File: config.mk
export PLATFORM = ihp-sg13g2
export DESIGN_NAME = button_event_ctrl
export DESIGN_NICKNAME = d
export VERILOG_FILES = /design/src/rtl/button_pkg.sv /design/src/rtl/btn_debounce.sv /design/src/rtl/button_event_ctrl.sv
export SDC_FILE = /design/constraint.sdc
export NUM_CORES = 1
export LEC_CHECK = 0
export BUFFER_PORTS_ARGS = -buffer_cell sg13g2_buf_2
export CORE_MARGIN = 25
export CORE_UTILIZATION = 66
export DETAILED_ROUTE_END_ITERATION = 10
export GPL_TIMING_DRIVEN = 0
export MAX_ROUTING_LAYER = Metal4
export PLACE_DENSITY = 0.86
export RECOVER_POWER = 50
export SYNTH_ARGS = -nofsm -noshare
export SYNTH_HDL_FRONTEND = slang
export SYNTH_HIERARCHICAL = 1
export SYNTH_SLANG_ARGS = --single-unit
File: constraint.sdc
create_clock -name clk -period 3.1 [get_ports clk]
set_input_delay 0.155 -clock clk [delete_from_list [all_inputs] [get_ports clk]]
set_output_delay 0.155 -clock clk [all_outputs]
set_load 0.005 [all_outputs]
File: src/rtl/button_pkg.sv
// ----------------------------------------------------------------------------
// button_pkg
// Shared definitions for the button press-event controller:
//   - cls_state_e : classifier state encoding (3 bits)
//   - DEF_*       : default cycle constants and counter width used as
//                   parameter defaults by btn_debounce and button_event_ctrl
// ----------------------------------------------------------------------------
package button_pkg;

    typedef enum logic [2:0] {
        CLS_IDLE  = 3'd0,
        CLS_HELD  = 3'd1,
        CLS_LONG  = 3'd2,
        CLS_GAP   = 3'd3,
        CLS_HELD2 = 3'd4
    } cls_state_e;

    localparam int DEF_DEBOUNCE_CYCLES   = 1000;
    localparam int DEF_LONG_CYCLES       = 50000;
    localparam int DEF_DOUBLE_GAP_CYCLES = 20000;
    localparam int DEF_CNT_W             = 16;

endpackage

File: src/rtl/btn_debounce.sv
// ----------------------------------------------------------------------------
// btn_debounce
// Debounces an already-synchronized button level. The debounced level only
// changes after DEBOUNCE_CYCLES consecutive samples that differ from it, and
// the matching press/release pulse is raised in the same cycle the new level
// first becomes visible.
//
// Ports:
//   clk           in   system clock, rising edge
//   rst_n         in   asynchronous active-low reset
//   btn_sync      in   synchronized raw button level (1 = pressed)
//   btn_state     out  debounced button level
//   press_pulse   out  one-cycle pulse on btn_state 0->1
//   release_pulse out  one-cycle pulse on btn_state 1->0
// ----------------------------------------------------------------------------
module btn_debounce
    import button_pkg::*;
#(
    parameter int DEBOUNCE_CYCLES = DEF_DEBOUNCE_CYCLES,
    parameter int CNT_W           = DEF_CNT_W
) (
    input  logic clk,
    input  logic rst_n,
    input  logic btn_sync,
    output logic btn_state,
    output logic press_pulse,
    output logic release_pulse
);

    localparam logic [CNT_W-1:0] DB_LAST = CNT_W'(DEBOUNCE_CYCLES - 1);
    localparam logic [CNT_W-1:0] ONE     = CNT_W'(1);

    logic [CNT_W-1:0] db_cnt_q, db_cnt_d;
    logic             state_q, state_d;
    logic             press_q, press_d;
    logic             release_q, release_d;

    // Any sample that agrees with the debounced level restarts the run, so
    // only an unbroken run of DEBOUNCE_CYCLES differing samples flips it.
    always_comb begin
        db_cnt_d  = '0;
        state_d   = state_q;
        press_d   = 1'b0;
        release_d = 1'b0;
        if (btn_sync != state_q) begin
            if (db_cnt_q == DB_LAST) begin
                state_d   = ~state_q;
                press_d   = ~state_q;
                release_d = state_q;
            end else begin
                db_cnt_d = db_cnt_q + ONE;
            end
        end
    end

    always_ff @(posedge clk or negedge rst_n) begin
        if (!rst_n) begin
            db_cnt_q  <= '0;
            state_q   <= 1'b0;
            press_q   <= 1'b0;
            release_q <= 1'b0;
        end else begin
            db_cnt_q  <= db_cnt_d;
            state_q   <= state_d;
            press_q   <= press_d;
            release_q <= release_d;
        end
    end

    assign btn_state     = state_q;
    assign press_pulse   = press_q;
    assign release_pulse = release_q;

endmodule

File: src/rtl/button_event_ctrl.sv
// ----------------------------------------------------------------------------
// button_event_ctrl
// Debounces a synchronized button and classifies activity into single-cycle
// short, long and double press events. The classifier reacts to the
// debounced press/release pulses registered in the previous cycle.
// Legal ranges: DEBOUNCE_CYCLES, LONG_CYCLES, DOUBLE_GAP_CYCLES >= 2, and
// CNT_W wide enough to hold the largest of them.
//
// Ports:
//   clk           in   system clock, rising edge
//   rst_n         in   asynchronous active-low reset
//   btn_sync      in   synchronized button level (1 = pressed)
//   enable        in   1 = classification active, 0 = classifier held idle
//   btn_state     out  debounced button level
//   press_pulse   out  one-cycle pulse on btn_state 0->1
//   release_pulse out  one-cycle pulse on btn_state 1->0
//   short_pulse   out  single press released before long, no second press
//   long_pulse    out  press held for LONG_CYCLES
//   double_pulse  out  second press began within the release gap
//   busy          out  classifier is not idle
// ----------------------------------------------------------------------------
module button_event_ctrl
    import button_pkg::*;
#(
    parameter int DEBOUNCE_CYCLES   = DEF_DEBOUNCE_CYCLES,
    parameter int LONG_CYCLES       = DEF_LONG_CYCLES,
    parameter int DOUBLE_GAP_CYCLES = DEF_DOUBLE_GAP_CYCLES,
    parameter int CNT_W             = DEF_CNT_W
) (
    input  logic clk,
    input  logic rst_n,
    input  logic btn_sync,
    input  logic enable,
    output logic btn_state,
    output logic press_pulse,
    output logic release_pulse,
    output logic short_pulse,
    output logic long_pulse,
    output logic double_pulse,
    output logic busy
);

    // Thresholds are compared against the count before it increments, so the
    // event is registered on the edge where the count would reach N-1. This
    // places long_pulse LONG_CYCLES cycles after press_pulse and short_pulse
    // DOUBLE_GAP_CYCLES cycles after release_pulse.
    localparam logic [CNT_W-1:0] LONG_PRE = CNT_W'(LONG_CYCLES - 2);
    localparam logic [CNT_W-1:0] GAP_PRE  = CNT_W'(DOUBLE_GAP_CYCLES - 2);
    localparam logic [CNT_W-1:0] ONE      = CNT_W'(1);

    cls_state_e       state_q;
    logic [CNT_W-1:0] hold_cnt_q;
    logic [CNT_W-1:0] gap_cnt_q;
    logic             short_q;
    logic             long_q;
    logic             double_q;

    btn_debounce #(
        .DEBOUNCE_CYCLES (DEBOUNCE_CYCLES),
        .CNT_W           (CNT_W)
    ) u_debounce (
        .clk           (clk),
        .rst_n         (rst_n),
        .btn_sync      (btn_sync),
        .btn_state     (btn_state),
        .press_pulse   (press_pulse),
        .release_pulse (release_pulse)
    );

    // Classifier. Release takes priority over the long threshold in HELD and
    // press takes priority over gap expiry in GAP. Dropping enable abandons
    // whatever episode is in progress; a press already underway when enable
    // returns is ignored because only a fresh press_pulse leaves IDLE.
    always_ff @(posedge clk or negedge rst_n) begin
        if (!rst_n) begin
            state_q    <= CLS_IDLE;
            hold_cnt_q <= '0;
            gap_cnt_q  <= '0;
            short_q    <= 1'b0;
            long_q     <= 1'b0;
            double_q   <= 1'b0;
        end else begin
            short_q  <= 1'b0;
            long_q   <= 1'b0;
            double_q <= 1'b0;
            if (!enable) begin
                state_q    <= CLS_IDLE;
                hold_cnt_q <= '0;
                gap_cnt_q  <= '0;
            end else begin
                case (state_q)
                    CLS_IDLE: begin
                        if (press_pulse) begin
                            state_q    <= CLS_HELD;
                            hold_cnt_q <= '0;
                        end
                    end
                    CLS_HELD: begin
                        if (release_pulse) begin
                            state_q   <= CLS_GAP;
                            gap_cnt_q <= '0;
                        end else begin
                            hold_cnt_q <= hold_cnt_q + ONE;
                            if (hold_cnt_q == LONG_PRE) begin
                                long_q  <= 1'b1;
                                state_q <= CLS_LONG;
                            end
                        end
                    end
                    CLS_LONG: begin
                        if (release_pulse) begin
                            state_q <= CLS_IDLE;
                        end
                    end
                    CLS_GAP: begin
                        if (press_pulse) begin
                            double_q <= 1'b1;
                            state_q  <= CLS_HELD2;
                        end else begin
                            gap_cnt_q <= gap_cnt_q + ONE;
                            if (gap_cnt_q == GAP_PRE) begin
                                short_q <= 1'b1;
                                state_q <= CLS_IDLE;
                            end
                        end
                    end
                    CLS_HELD2: begin
                        if (release_pulse) begin
                            state_q <= CLS_IDLE;
                        end
                    end
                    default: begin
                        state_q <= CLS_IDLE;
                    end
                endcase
            end
        end
    end

    assign short_pulse  = short_q;
    assign long_pulse   = long_q;
    assign double_pulse = double_q;
    assign busy         = (state_q != CLS_IDLE);

endmodule

Yosys cells after proc, flatten, opt, wreduce, memory -nomap -nowiden
Index checks and enable logic that the tools add are counted.

Word-level logic and storage cells: 71. Input port bits: 4. Flip-flop bits (word level): 57. Output and inout port bits: 7.

Muxes and demuxes: 33. Bitwise operators: 1. $add $sub $neg: 3. Reduce and logical (&&, ||, !) cells: 7. Eq/ne operators: 17.

Operator list (count): two-way mux 16 bit (8); one-hot mux 16 bit (2 select lines) (2); adder 16 x 1 -> 16 bit, second input constant (3); two-way mux 3 bit (7); == test 16 x 10 -> 1 bit, second input constant (1); == test 16 x 15 -> 1 bit, second input constant (1); == test 16 bit, second input constant (1); two-way mux 1 bit (15); one-hot mux 3 bit (4 select lines) (1); != test 3 x 2 -> 1 bit, second input constant (3); != test 4 x 3 -> 1 bit, second input constant (2); == test 3 x 2 -> 1 bit, second input constant (2); != test 3 x 1 -> 1 bit, second input constant (2); != test 3 bit, second input constant (2); AND reduction 3 bit (2); AND reduction 4 bit (1); == test 3 x 1 -> 1 bit, second input constant (1); == test 3 bit, second input constant (1); zero test 3 bit (1); nonzero test 3 bit (1); AND reduction 2 bit (1); OR reduction 2 bit (1); != test 1 bit (1); inverter 1 bit (1).

Logic depth before layout (Yosys ltp)
Gate-level depths: netlist of the first run.

Depth in word-level cells: 5. Depth in mapped cells: 8. Gate-level depth less buffers: 5.

Cells and area by module
The synthesis of the first run kept the hierarchy.

Modules (own cells, without submodules): button_event_ctrl (cells an instance 246, seq. area each 1861.6 µm², instances 1, area each 3906.4 µm²); btn_debounce (cells an instance 92, seq. area each 930.8 µm², instances 1, area each 1652.9 µm²).

Worst setup path before layout of the first run
No wires, ideal clock.

Path kind: register to register. Start point: register gap_cnt_q[0]. End point: register gap_cnt_q[15]. Data arrival time: 949 ps. Clock period less this slack: 1066 ps. Path slack: 2034 ps. Required time: 2982 ps. Setup time: 118 ps. Path buffers: 1. Cell stages (with the launch flop): 7. Cells stage by stage: dfrbpq_1 > and4_1 > buf_8 > nand3_1 > a21oi_2 > nand4_1 > mux2_1.

Word-level cells in the longest chain between the ends: 4.

RTL lines: start, declared (RTL line button_event_ctrl.sv:53) `logic [CNT_W-1:0] gap_cnt_q;`; start signal, assigned (RTL line button_event_ctrl.sv:120) `gap_cnt_q <= gap_cnt_q + ONE;`; adder 16 x 1 -> 16 bit (RTL line button_event_ctrl.sv:120); two-way mux 16 bit (RTL line button_event_ctrl.sv:116) `if (press_pulse) begin`; one-hot mux 16 bit (2 select lines) (RTL line button_event_ctrl.sv:91) `case (state_q)`; two-way mux 16 bit (RTL line button_event_ctrl.sv:86) `if (!enable) begin`.

Every way passes these cells. The select of a mux whose other input is x is not followed. A chain may end at the register's enable or synchronous reset.

Worst setup path after layout of the first run
Start point: register state_q[0]. End point: register hold_cnt_q[6].

Word-level cells in the longest chain between the ends: 3. Elaborated cells between the ends (all ways): 8. Classes of those cells: eq/ne (4); mux (2); reduce/logical (2).

RTL lines: start, declared (RTL line button_event_ctrl.sv:51) `cls_state_e state_q;`; start signal, assigned (RTL line button_event_ctrl.sv:76) `state_q <= CLS_IDLE;`; start signal, assigned (RTL line button_event_ctrl.sv:87) `state_q <= CLS_IDLE;`; start signal, assigned (RTL line button_event_ctrl.sv:94) `state_q <= CLS_HELD;`; == test 3 x 1 -> 1 bit / zero test 3 bit (equally long branches) (RTL line button_event_ctrl.sv:91); != test 3 bit (no source line), or another cell as far along; AND reduction 3 bit (no source line) / two-way mux 16 bit (equally long branches); end signal, assigned (RTL line button_event_ctrl.sv:103) `hold_cnt_q <= hold_cnt_q + ONE;`; end, declared (RTL line button_event_ctrl.sv:52) `logic [CNT_W-1:0] hold_cnt_q;`.

Several ways; a longest one is shown, not always the timed one.

==> flow_metrics.tcl, run 1 <==
set metrics [dict create \
    status "complete, but fails checks" \
    violations "max-fanout violations" \
    min-delay-start "enable" \
    r2r_slack_ps 1730 \
    synth_compound_area_share_pct 11.1 \
    area_growth_pct 12.0 \
    cts_max_path_buffers 2 \
    syn-cell-area_sq_mm 0.00556 \
    whs_endpoint "double_pulse$_DFF_PN0_" \
    wirelength_mm 8.95 \
    crit_arrival_ps 1580 \
    reg2reg_depth 7 \
    antenna_found_initial 0 \
    cts_buffers 17 \
    tap_cells 0 \
    synthFlopType "dfrbpq_1" \
    r2r-start "state_q[0]$_DFFE_PN0P_" \
    yosysTopAreaCell "dfrbpq_1" \
    cts_tree "built" \
    grt_pass1_wl_mm 15.4 \
    p_per_area_mw_per_mm2 269 \
    layout_setup_ws_ps 1730 \
    finalHoldViolations 0 \
    ys_top_cells_by_area "dfrbpq_1 (50%), nor2_1 (4.4%), o21ai_1 (4.2%), xnor2_1 (3.9%), nand3_1 (3.4%)" \
    dr.pass1.iters 4 \
    cts-root-buf "buf_4" \
    crit_start "state_q[0]$_DFFE_PN0P_" \
    syn_nets 342 \
    hpwlAfterDp_mm 6.49 \
    vias 2525 \
    synth_commonest_cells "dfrbpq_1 (57), nor2_1 (34), o21ai_1 (26)" \
    overflow 0 \
    nets 391 \
    max_stage_delay_ps 240 \
    drive_gt1_share_pct 9.44 \
    grt_max_degree 17 \
    placementRows 23 \
    fp.dieH_microns 142 \
    ant_nets 0 \
    synth.top_cell.area_share_pct 50.2 \
    syn_avg_cell_area_sq_um 16.4 \
    grt_pass1_vias 2616 \
    track_usage_pct 9.45 \
    peakVddDrop_uv 1620 \
    dieArea_sq_mm 0.0201 \
    drv_fanout 1 \
    synth_comb_area_leader "simple AND/OR/NAND/NOR gates" \
    gp_congestion 0.575 \
    yosys-mux-area-fraction_pct 2.61 \
    worst_pin_slew_ps 331 \
    h-tree-depth 4 \
    synth_xor_area_share_pct 4.70 \
    path_delay_family "compound AO/OA/AOI/OAI gates" \
    drv_cap 0 \
    clk_latency_ps 330 \
    clock-sinks 57 \
    reg2reg_to "hold_cnt_q[6]$_DFFE_PN0P_" \
    setup_viol 0 \
    fin_skew_ps 7.00 \
    nFillCells 325 \
    cts_resized 0 \
    wl_metal4_microns 341 \
    worst_setup_path_end_kind "flip-flop" \
    path_max_fanout 8 \
    io_buffers 10 \
    timing.critical_path.slowest_stage_cell "dfrbpq_1" \
    path_buf_inv 2 \
    synth_most_common_cell "dfrbpq_1" \
    min_period_over_period_pct 44.2 \
    timing.critical_path.mode_cell "a21oi_1" \
    max_slew_margin_pct 86.8 \
    pre_cts_ws_ps 1770 \
    fmax_ghz 0.729 \
    p_leak_nw 144 \
    metal3_wirelength_mm 3.96 \
    min_path_cells 3 \
    period_needed_ps 1370 \
    diodes 0 \
    core-area_sq_mm 0.00793 \
    viasPerCell 6.44 \
    die_w_microns 142 \
    synth_warnings 4 \
    wire_per_inst_microns 22.8 \
    start_util_pct 70.1 \
    synth_cells 338 \
    rsz0062_at_grt "no" \
    path_cells "nor2b_1, o21ai_1, a21oi_1, buf_2, buf_1, nand4_1, a21oi_1" \
    io_pins 11 \
    setup_tns_ps 0 \
    postSynthRegisterBits 57 \
    hold_path_class "in2reg" \
    yosysUniqueCellTypes 33 \
    drc_errors 0 \
    synth-simple-area-share_pct 27.2 \
    wl_metal2_mm 4.64 \
    total_power_mw 1.67 \
    worstSetupStartpointType "flip-flop" \
    critPathKind "reg2reg" \
    clk_pin_slew_ps 30 \
    maxSlewViolCount 0 \
    ys_seq_area_share_pct 50.2 \
    cp.required_ps 3310 \
    drt_iter0_drc 225 \
]
## timing repair
item | in CTS | in global routing
hold buffers | 1 | 0
endpoints found under the hold margin | 2 | 0
setup buffers | 0 | 0
## per-stage QoR
step           instance area [sq um]  hold slack, ps  instances  util [%]
2_1_floorplan                   5560             213        338         -
3_3_place_gp                    5650             297        348      71.3
3_5_place_dp                    5790             301        367      73.0
4_1_cts                         6230             140        392      78.6
5_1_grt                         6230             133        392      78.5
6_report                        6230             159        392      78.5
## power by group
| part | internal [mW] | switching [mW] |
|---|---|---|
| Sequential | 1.01 | 0.00721 |
| Clock | 0.395 | 0.217 |
| Combinational | 0.0158 | 0.0315 |
## tightest hold or removal path: stages
cell and delay (ps):
buf_2 90, and3_2 120, and2_1 90
## sequential cells by signal, summed over array words and instances (netlist names)
signal,flops
double_pulse,1
gap_cnt_q,16
hold_cnt_q,16
long_pulse,1
short_pulse,1
state_q,3
u_debounce/btn_state,1
u_debounce/db_cnt_q,16
u_debounce/press_pulse,1
u_debounce/release_pulse,1
## worst max path at each step
stage / slack, ps / to / cells past startpoint
6_report: 1730 / hold_cnt_q[6]$_DFFE_PN0P_ / 7
5_1_grt: 1640 / hold_cnt_q[3]$_DFFE_PN0P_ / 7
4_1_cts: 1750 / hold_cnt_q[3]$_DFFE_PN0P_ / 7
3_5_place_dp: 1770 / hold_cnt_q[6]$_DFFE_PN0P_ / 7
3_3_place_gp: 1850 / u_debounce/db_cnt_q[3]$_DFF_PN0_ / 4
2_1_floorplan: 2030 / gap_cnt_q[15]$_DFFE_PN0P_ / 6
## routing by layer
metal | share of wire (%) | up-vias | GRT usage, %
Metal3 | 44 | 71 | 10.5
Metal2 | 52 | 1122 | 17.5
Metal5 | 0 | - | -
Metal4 | 3.8 | 0 | 0.0465
Metal1 | - | 1332 | -
## layout by cell type (no fill, tap or decap), drive strengths merged
master / count
xor2: 3
mux2: 8
and2: 15
or2: 3
dfrbpq: 57
inv: 27
a21oi: 23
nand2: 25
nand4: 11
or4: 6
nor4: 8
xnor2: 15
and4: 3
a21o: 10
nor2: 35
and3: 7
a221oi: 2
buf: 58
nor2b: 4
dlygate4sd3: 1
nand2b: 4
nand3b: 6
o21ai: 26
nor3: 12
or3: 2
nand3: 21
## cell families (layout without fill, tap and decap cells)
family          Yosys count  after routing
flops                    57             57
mux                       8              8
xor+xnor                 18             18
compound gates           61             61
simple gates            162            162
buf+inv                  32             86
## final cells by class
| type | instances | area (sq um) | share of cell area [%] |
|---|---|---|---|
| Multi-Input combinational cell | 249 | 2530 | 40.7 |
| Clock inverter | 7 | 38.1 | 0.612 |
| Inverter | 20 | 109 | 1.75 |
| Timing Repair Buffer | 30 | 238 | 3.82 |
| Clock buffer | 17 | 392 | 6.29 |
| Buffer | 12 | 125 | 2.01 |
| Sequential cell | 57 | 2790 | 44.8 |
No activity file was read; power rests on OpenSTA's default activity.
==> run 2, diff against run 1 <==
- ABC_AREA: unset -> 1
- CORE_UTILIZATION: 66 -> 54
- PLACE_DENSITY: 0.86 -> 0.76
- clock period: 3.1 -> 1.1 ns (I/O delays scaled with it)
==> run 2 against run 1 <==
  * The run ends with max-fanout violations, negative setup slack unresolved
  * Area after synthesis fell by 9.0%
  * Global-route usage fell by 0.73 points
  * Sequential share of layout area fell by 4.8 points
  * Die area rose by 7.2%
  * Synthesized cell count fell by 1.2%
  * Routed wire length rose by 26%
  * Largest cell class unchanged
==> flow_metrics.tcl, run 2 <==
set metrics [dict create \
    io_buffers 10 \
    fin_skew_ps 4.58 \
    overflow 0 \
    ff_latch_area_sq_mm 0.00283 \
    wl_metal2_mm 5.77 \
    track_usage_pct 8.72 \
    tap_cells 0 \
    setup_tns_ps -5280 \
    synth_cells 334 \
    synth_most_common_cell "nor2_1" \
    min_period_over_period_pct 123 \
    most-common-layout-cells "buf_1 (86), inv_1 (44), dfrbpq_1 (38), nor2_2 (37), nor3_2 (37)" \
    grt_util_metal2_pct 16.7 \
    worstSetupStartpointType "flip-flop" \
    status "complete, but fails checks" \
    area_growth_pct 39.5 \
    wl_metal4_mm 1.24 \
    finalHoldViolations 0 \
    fmax_ghz 0.739 \
    fp.dieH_microns 147 \
    place_area_sq_mm 0.00527 \
    worst_pin_slew_ps 246 \
    maxSlewViolCount 0 \
    antenna_found_initial 0 \
    grt_max_degree 17 \
    cts_tree "built" \
    yosysUniqueCellTypes 24 \
    p_sw_mw 1.38 \
    gp_congestion 0.595 \
    hpwlAfterDp_mm 5.56 \
    wirelength_mm 11.3 \
    worst_setup_path_end_kind "flip-flop" \
    cts_max_path_buffers 2 \
    drt_iter0_drc 356 \
    rsz0062_at_grt "yes" \
    clock-sinks 57 \
    dieArea_sq_mm 0.0215 \
    grt_util_metal4_pct 0.277 \
    seqPwrFrac_pct 50.1 \
    p_comb_share_pct 20.0 \
    ant_nets 0 \
    core-area_sq_mm 0.00907 \
    grt_pass1_wl_mm 15.4 \
    violations "max-fanout violations, negative setup slack" \
    use_metal3_pct 9.04 \
    crit_arrival_ps 1560 \
    drv_cap 0 \
    dr.pass1.iters 4 \
    syn_nets 338 \
    busiest_layer "Metal2" \
    metal3_wirelength_mm 4.29 \
    synthFlopType "dfrbpq_1" \
    setup_viol 37 \
    synth.top_cell.area_share_pct 55.2 \
    cts-root-buf "buf_4" \
    path_cells "nand2_2, nor2_2, nand3_1, nor3_2, nand4_1, buf_2, nor2_2, nand3_1, nand2_1, nand2_1, nand3_1, nand2_1" \
    timing.critical_path.slowest_stage_cell "dfrbpq_2" \
    drive_gt1_share_pct 40.4 \
    final_util_pct 77.7 \
    max_stage_delay_ps 190 \
    vias 2864 \
    cts_buffers 17 \
    final_common_cell "buf_1" \
    max_slew_margin_pct 90.2 \
    multi_input_area_sq_mm 0.00244 \
    synth_commonest_cells "nor2_1 (62), dfrbpq_1 (57), inv_1 (51)" \
    viasPerCell 6.05 \
    drc_errors 0 \
    nets 466 \
    grt_pass1_vias 2562 \
    syn_avg_cell_area_sq_um 15.1 \
    drv_fanout 1 \
    start_util_pct 55.7 \
    period_needed_ps 1350 \
    postSynthRegisterBits 57 \
    peakVddDrop_uv 13100 \
    die_w_microns 147 \
    cp.required_ps 1310 \
    reg_top3 "gap_cnt_q (16), hold_cnt_q (16), u_debounce/db_cnt_q (16)" \
    clk_pin_slew_ps 30 \
    synth_warnings 4 \
    placementRows 25 \
    layout_setup_ws_ps -253 \
    p_int_mw 4.72 \
    nFillCells 312 \
    final_area_sq_mm 0.00705 \
    critPathKind "reg2reg" \
    h-tree-depth 4 \
    yosysTopAreaCell "dfrbpq_1" \
    swShare_pct 22.7 \
    p_per_area_mw_per_mm2 866 \
    path_max_fanout 3 \
    ys_seq_area_share_pct 55.2 \
    clockPowerShare_pct 29.9 \
    p_leak_nw 190 \
    diodes 0 \
    hold_path_class "in2reg" \
    clk_latency_ps 330 \
    syn-cell-area_sq_mm 0.00506 \
    io_pins 11 \
    wire_per_inst_microns 23.9 \
    ys_top_cells_by_area "dfrbpq_1 (55%), nor2_1 (8.9%), nor3_1 (7.4%), inv_1 (5.5%), nand2_1 (4.9%)" \
]
## run 2: cell types whose count changed after synthesis, moves of 9 or more
cell     previous run  this run
and2_1             14         5
xnor2_1            15         1
nor2_1             34        62
a21o_1             10         0
nor3_1             12        41
o21ai_1            26         8
inv_1              20        51
nand2_1            25        34
## run 2: kinds of logic after synthesis
kind of cell	Yosys count	share of synthesized area, %
AND/OR/NAND/NOR	200	34.6
flip-flops	57	55.2
buffers and inverters	54	5.92
XOR/XNOR	1	0.287
AO/OA/AOI/OAI	22	3.95
## run 2: metal layers
| layer | share of wire [%] | up-vias |
|---|---|---|
| Metal1 | - | 1414 |
| Metal5 | 0 | - |
| Metal3 | 38 | 177 |
| Metal2 | 51 | 1273 |
| Metal4 | 11 | 0 |
## run 2: worst paths after layout
| kind | from | to | slack (ps) | depth (start not counted) |
|---|---|---|---|---|
| setup / recovery | gap_cnt_q[3]$_DFFE_PN0P_ | gap_cnt_q[15]$_DFFE_PN0P_ | -250 | 12 |
| setup reg to reg | gap_cnt_q[3]$_DFFE_PN0P_ | gap_cnt_q[15]$_DFFE_PN0P_ | -250 | 12 |
| min in group asynchronous | rst_n | u_debounce/db_cnt_q[2]$_DFF_PN0_ | 140 | 2 |
| max in group asynchronous | rst_n | hold_cnt_q[3]$_DFFE_PN0P_ | 580 | 3 |
| hold reg to reg | gap_cnt_q[4]$_DFFE_PN0P_ | gap_cnt_q[4]$_DFFE_PN0P_ | 310 | 2 |
| hold / removal | enable | state_q[0]$_DFFE_PN0P_ | 100 | 5 |
## run 2: critical path, delay by kind of cell, from the launching register on
kind / cells / cell delay (ps)
flip-flops: 1 / 190
buffers and inverters: 1 / 110
AND/OR/NAND/NOR: 11 / 930
## run 2: metrics by stage
step                      setup WS [ps]  hold slack [ps]  instances  power [mW]
after global routing               -364              102        473        6.33
final                              -253              104        473        6.11
after CTS                          -180             48.1        444        5.79
after floorplan                    -176              113        334        3.43
after global placement             -337              225        344        3.57
after detailed placement           -467              227        356        3.63
## run 2: timing repair
action / CTS / global route
pin swaps: 46 / 45
setup buffers: 63 / 42
gates resized for setup: 71 / 71
setup endpoints to repair: 45 / 49
hold buffers: 1 / 0
hold endpoints to repair: 4 / 0
## run 2: power groups by stage
stage,clock network (mW),registers (mW),logic [mW]
floorplan,0,3.06,0.371
global placement,0,3.07,0.501
detailed placement,0,3.07,0.558
CTS,1.83,3.04,0.920
global route,1.95,3.07,1.30
finish,1.82,3.06,1.22
## run 2: cell type report
| type | count | share of cell area [%] |
|---|---|---|
| plain buffers | 2 | 0.257 |
| flip-flops and latches | 57 | 40.1 |
| multi-input cells | 223 | 34.6 |
| inverters | 52 | 4.61 |
| clock buffers | 23 | 6.17 |
| repair buffers | 109 | 13.8 |
| clock inverters | 7 | 0.540 |
==> run 3, diff against run 2 <==
--- a/config.mk
+++ b/config.mk
@@ -14,5 +14,5 @@
 export MAX_ROUTING_LAYER = Metal4
 export PLACE_DENSITY = 0.76
-export RECOVER_POWER = 50
+export RECOVER_POWER = 100
 export SYNTH_ARGS = -nofsm -noshare
 export SYNTH_HDL_FRONTEND = slang
==> constraint.sdc (replaced) <==
create_clock -name clk -period 1.1 [get_ports clk]
set_input_delay 0.055 -clock clk [delete_from_list [all_inputs] [get_ports clk]]
set_output_delay 0.055 -clock clk [all_outputs]
set_load 0.02 [all_outputs]
==> run 3 against run 2 <==
  * Routed wire length fell by 4.0%
  * Critical endpoint is now hold_cnt_q[15]$_DFFE_PN0P_
  * Cell area fell by 1.4%
  * Largest cell class unchanged
  * Final cell count fell by 0.42%
  * The flow still finishes with violations (max-fanout violations, negative setup slack)
  * Sequential power barely moved
  * Register-to-register slack got worse by 40 ps
==> flow_metrics.tcl, run 3 (same netlist as run 2, synthesis figures left out) <==
set metrics [dict create \
    status "complete, but fails checks" \
    violations "max-fanout violations, negative setup slack" \
    reg2reg_depth 10 \
    dieArea_sq_mm 0.0215 \
    timing.critical_path.slowest_stage_cell "dfrbpq_2" \
    cts_max_path_buffers 2 \
    drc_errors 0 \
    grt_pass1_wl_mm 14.9 \
    setup_viol 45 \
    path_buf_inv 1 \
    path_delay_family "simple AND/OR/NAND/NOR gates" \
    h-tree-depth 4 \
    peakVddDrop_uv 6520 \
    fp.dieH_microns 147 \
    whs_endpoint "state_q[2]$_DFFE_PN0P_" \
    gp_congestion 0.586 \
    p_leak_nw 190 \
    maxSlewViolCount 0 \
    wire_per_inst_microns 23.0 \
    r2r-start "state_q[2]$_DFFE_PN0P_" \
    path_cells "nor2_2, buf_1, nand4_1, nand2_2, nor3_2, nand4_1, nor3_2, nand3_1, nand2_1, nor2b_1" \
    grt_max_degree 17 \
    start_util_pct 55.7 \
    antenna_found_initial 0 \
    clock-sinks 57 \
    dr.pass1.iters 4 \
    vias 2859 \
    reg_top3 "gap_cnt_q (16), hold_cnt_q (16), u_debounce/db_cnt_q (16)" \
    cts_buffers 17 \
    wl_metal4_microns 929 \
    critPathKind "reg2reg" \
    tap_cells 0 \
    crit_arrival_ps 1600 \
    p_per_area_mw_per_mm2 866 \
    clk_pin_slew_ps 30 \
    drv_cap 0 \
    fmax_ghz 0.720 \
    cts-root-buf "buf_4" \
    r2r_slack_ps -290 \
    final_area_sq_mm 0.00695 \
    layout_setup_ws_ps -289 \
    viasPerCell 6.07 \
    fin_skew_ps 6.40 \
    worstSetupStartpointType "flip-flop" \
    setup_tns_ps -6530 \
    cp.required_ps 1310 \
    area_growth_pct 37.5 \
    min_period_over_period_pct 126 \
    metal3_wirelength_mm 4.29 \
    ant_nets 0 \
    wl_metal2_mm 5.62 \
    finalHoldViolations 0 \
    hpwlAfterDp_mm 5.65 \
    rsz0062_at_grt "yes" \
    nets 462 \
    hold_path_class "in2reg" \
    worst_setup_path_end_kind "flip-flop" \
    max_slew_margin_pct 90.0 \
    worst_pin_slew_ps 250 \
    wirelength_mm 10.8 \
    reg2reg_to "hold_cnt_q[15]$_DFFE_PN0P_" \
    max_stage_delay_ps 210 \
    min_path_cells 5 \
    placementRows 25 \
    die_w_microns 147 \
    dr.max_layer_used "Metal4" \
    drt_iter0_drc 305 \
    io_buffers 10 \
    min-delay-start "enable" \
    path_max_fanout 4 \
    cts_tree "built" \
    clk_latency_ps 330 \
    most-common-layout-cells "buf_1 (87), inv_1 (43), dfrbpq_1 (37), nor3_2 (36), nor2_2 (35)" \
    overflow 0 \
    track_usage_pct 8.30 \
    grt_pass1_vias 2552 \
    drv_fanout 1 \
    pre_cts_ws_ps -412 \
    final_common_cell "buf_1" \
    nFillCells 336 \
    diodes 0 \
    total_power_mw 6.02 \
    place_area_sq_mm 0.00528 \
    drive_gt1_share_pct 37.8 \
    period_needed_ps 1390 \
    core-area_sq_mm 0.00907 \
    io_pins 11 \
]
[run 3: power by group]
group	switching (mW)	internal, mW
Combinational	0.656	0.488
Clock	0.641	1.19
Sequential	0.0611	2.99
[run 3: worst max-delay path by stage]
| stage | start | endpoint | depth (start not counted) |
|---|---|---|---|
| 3_3_place_gp | state_q[2]$_DFFE_PN0P_ | gap_cnt_q[11]$_DFFE_PN0P_ | 10 |
| 5_1_grt | gap_cnt_q[0]$_DFFE_PN0P_ | gap_cnt_q[15]$_DFFE_PN0P_ | 12 |
| 4_1_cts | gap_cnt_q[2]$_DFFE_PN0P_ | gap_cnt_q[15]$_DFFE_PN0P_ | 11 |
| 6_report | state_q[2]$_DFFE_PN0P_ | hold_cnt_q[15]$_DFFE_PN0P_ | 10 |
| 3_5_place_dp | state_q[1]$_DFFE_PN0P_ | gap_cnt_q[7]$_DFFE_PN0P_ | 10 |
| 2_1_floorplan | state_q[2]$_DFFE_PN0P_ | gap_cnt_q[11]$_DFFE_PN0P_ | 10 |
[run 3: worst reg2reg max path, stage by stage, from the launching register on]
cell and delay, ps:
dfrbpq_2 210, nor2_2 60, buf_1 80, nand4_1 90
nand2_2 90, nor3_2 150, nand4_1 180, nor3_2 150
nand3_1 120, nand2_1 50, nor2b_1 90
[run 3: through the flow]
stage                     hold WS [ps]  utilization, %  cells
after CTS                         29.9            69.4    433
after detailed placement           235            58.2    356
final                             80.2            76.7    471
after global placement             225            57.2    344
after global routing              91.8            76.7    471
after floorplan                    113               -    334
[run 3: layout make-up]
cell class	instances	area, sq um	share of cell area (%)
flip-flops and latches	57	2830	40.7
multi-input cells	223	2380	34.2
repair buffers	105	911	13.1
clock buffers	25	450	6.47
inverters	52	316	4.54
clock inverters	7	38.1	0.548
plain buffers	2	32.7	0.470
[run 3: timing repair]
action / 4_1_cts / 5_1_grt
pin swaps: 32 / 42
endpoints found under the setup margin: 42 / 48
resized for setup: 49 / 89
setup buffers: 52 / 43
hold buffers: 2 / 0
endpoints found under the hold margin: 5 / 0
[run 3: metal layers]
layer	vias up	GRT usage, %
Metal1	1407	-
Metal5	-	-
Metal4	0	0
Metal3	154	8.81
Metal2	1298	15.9
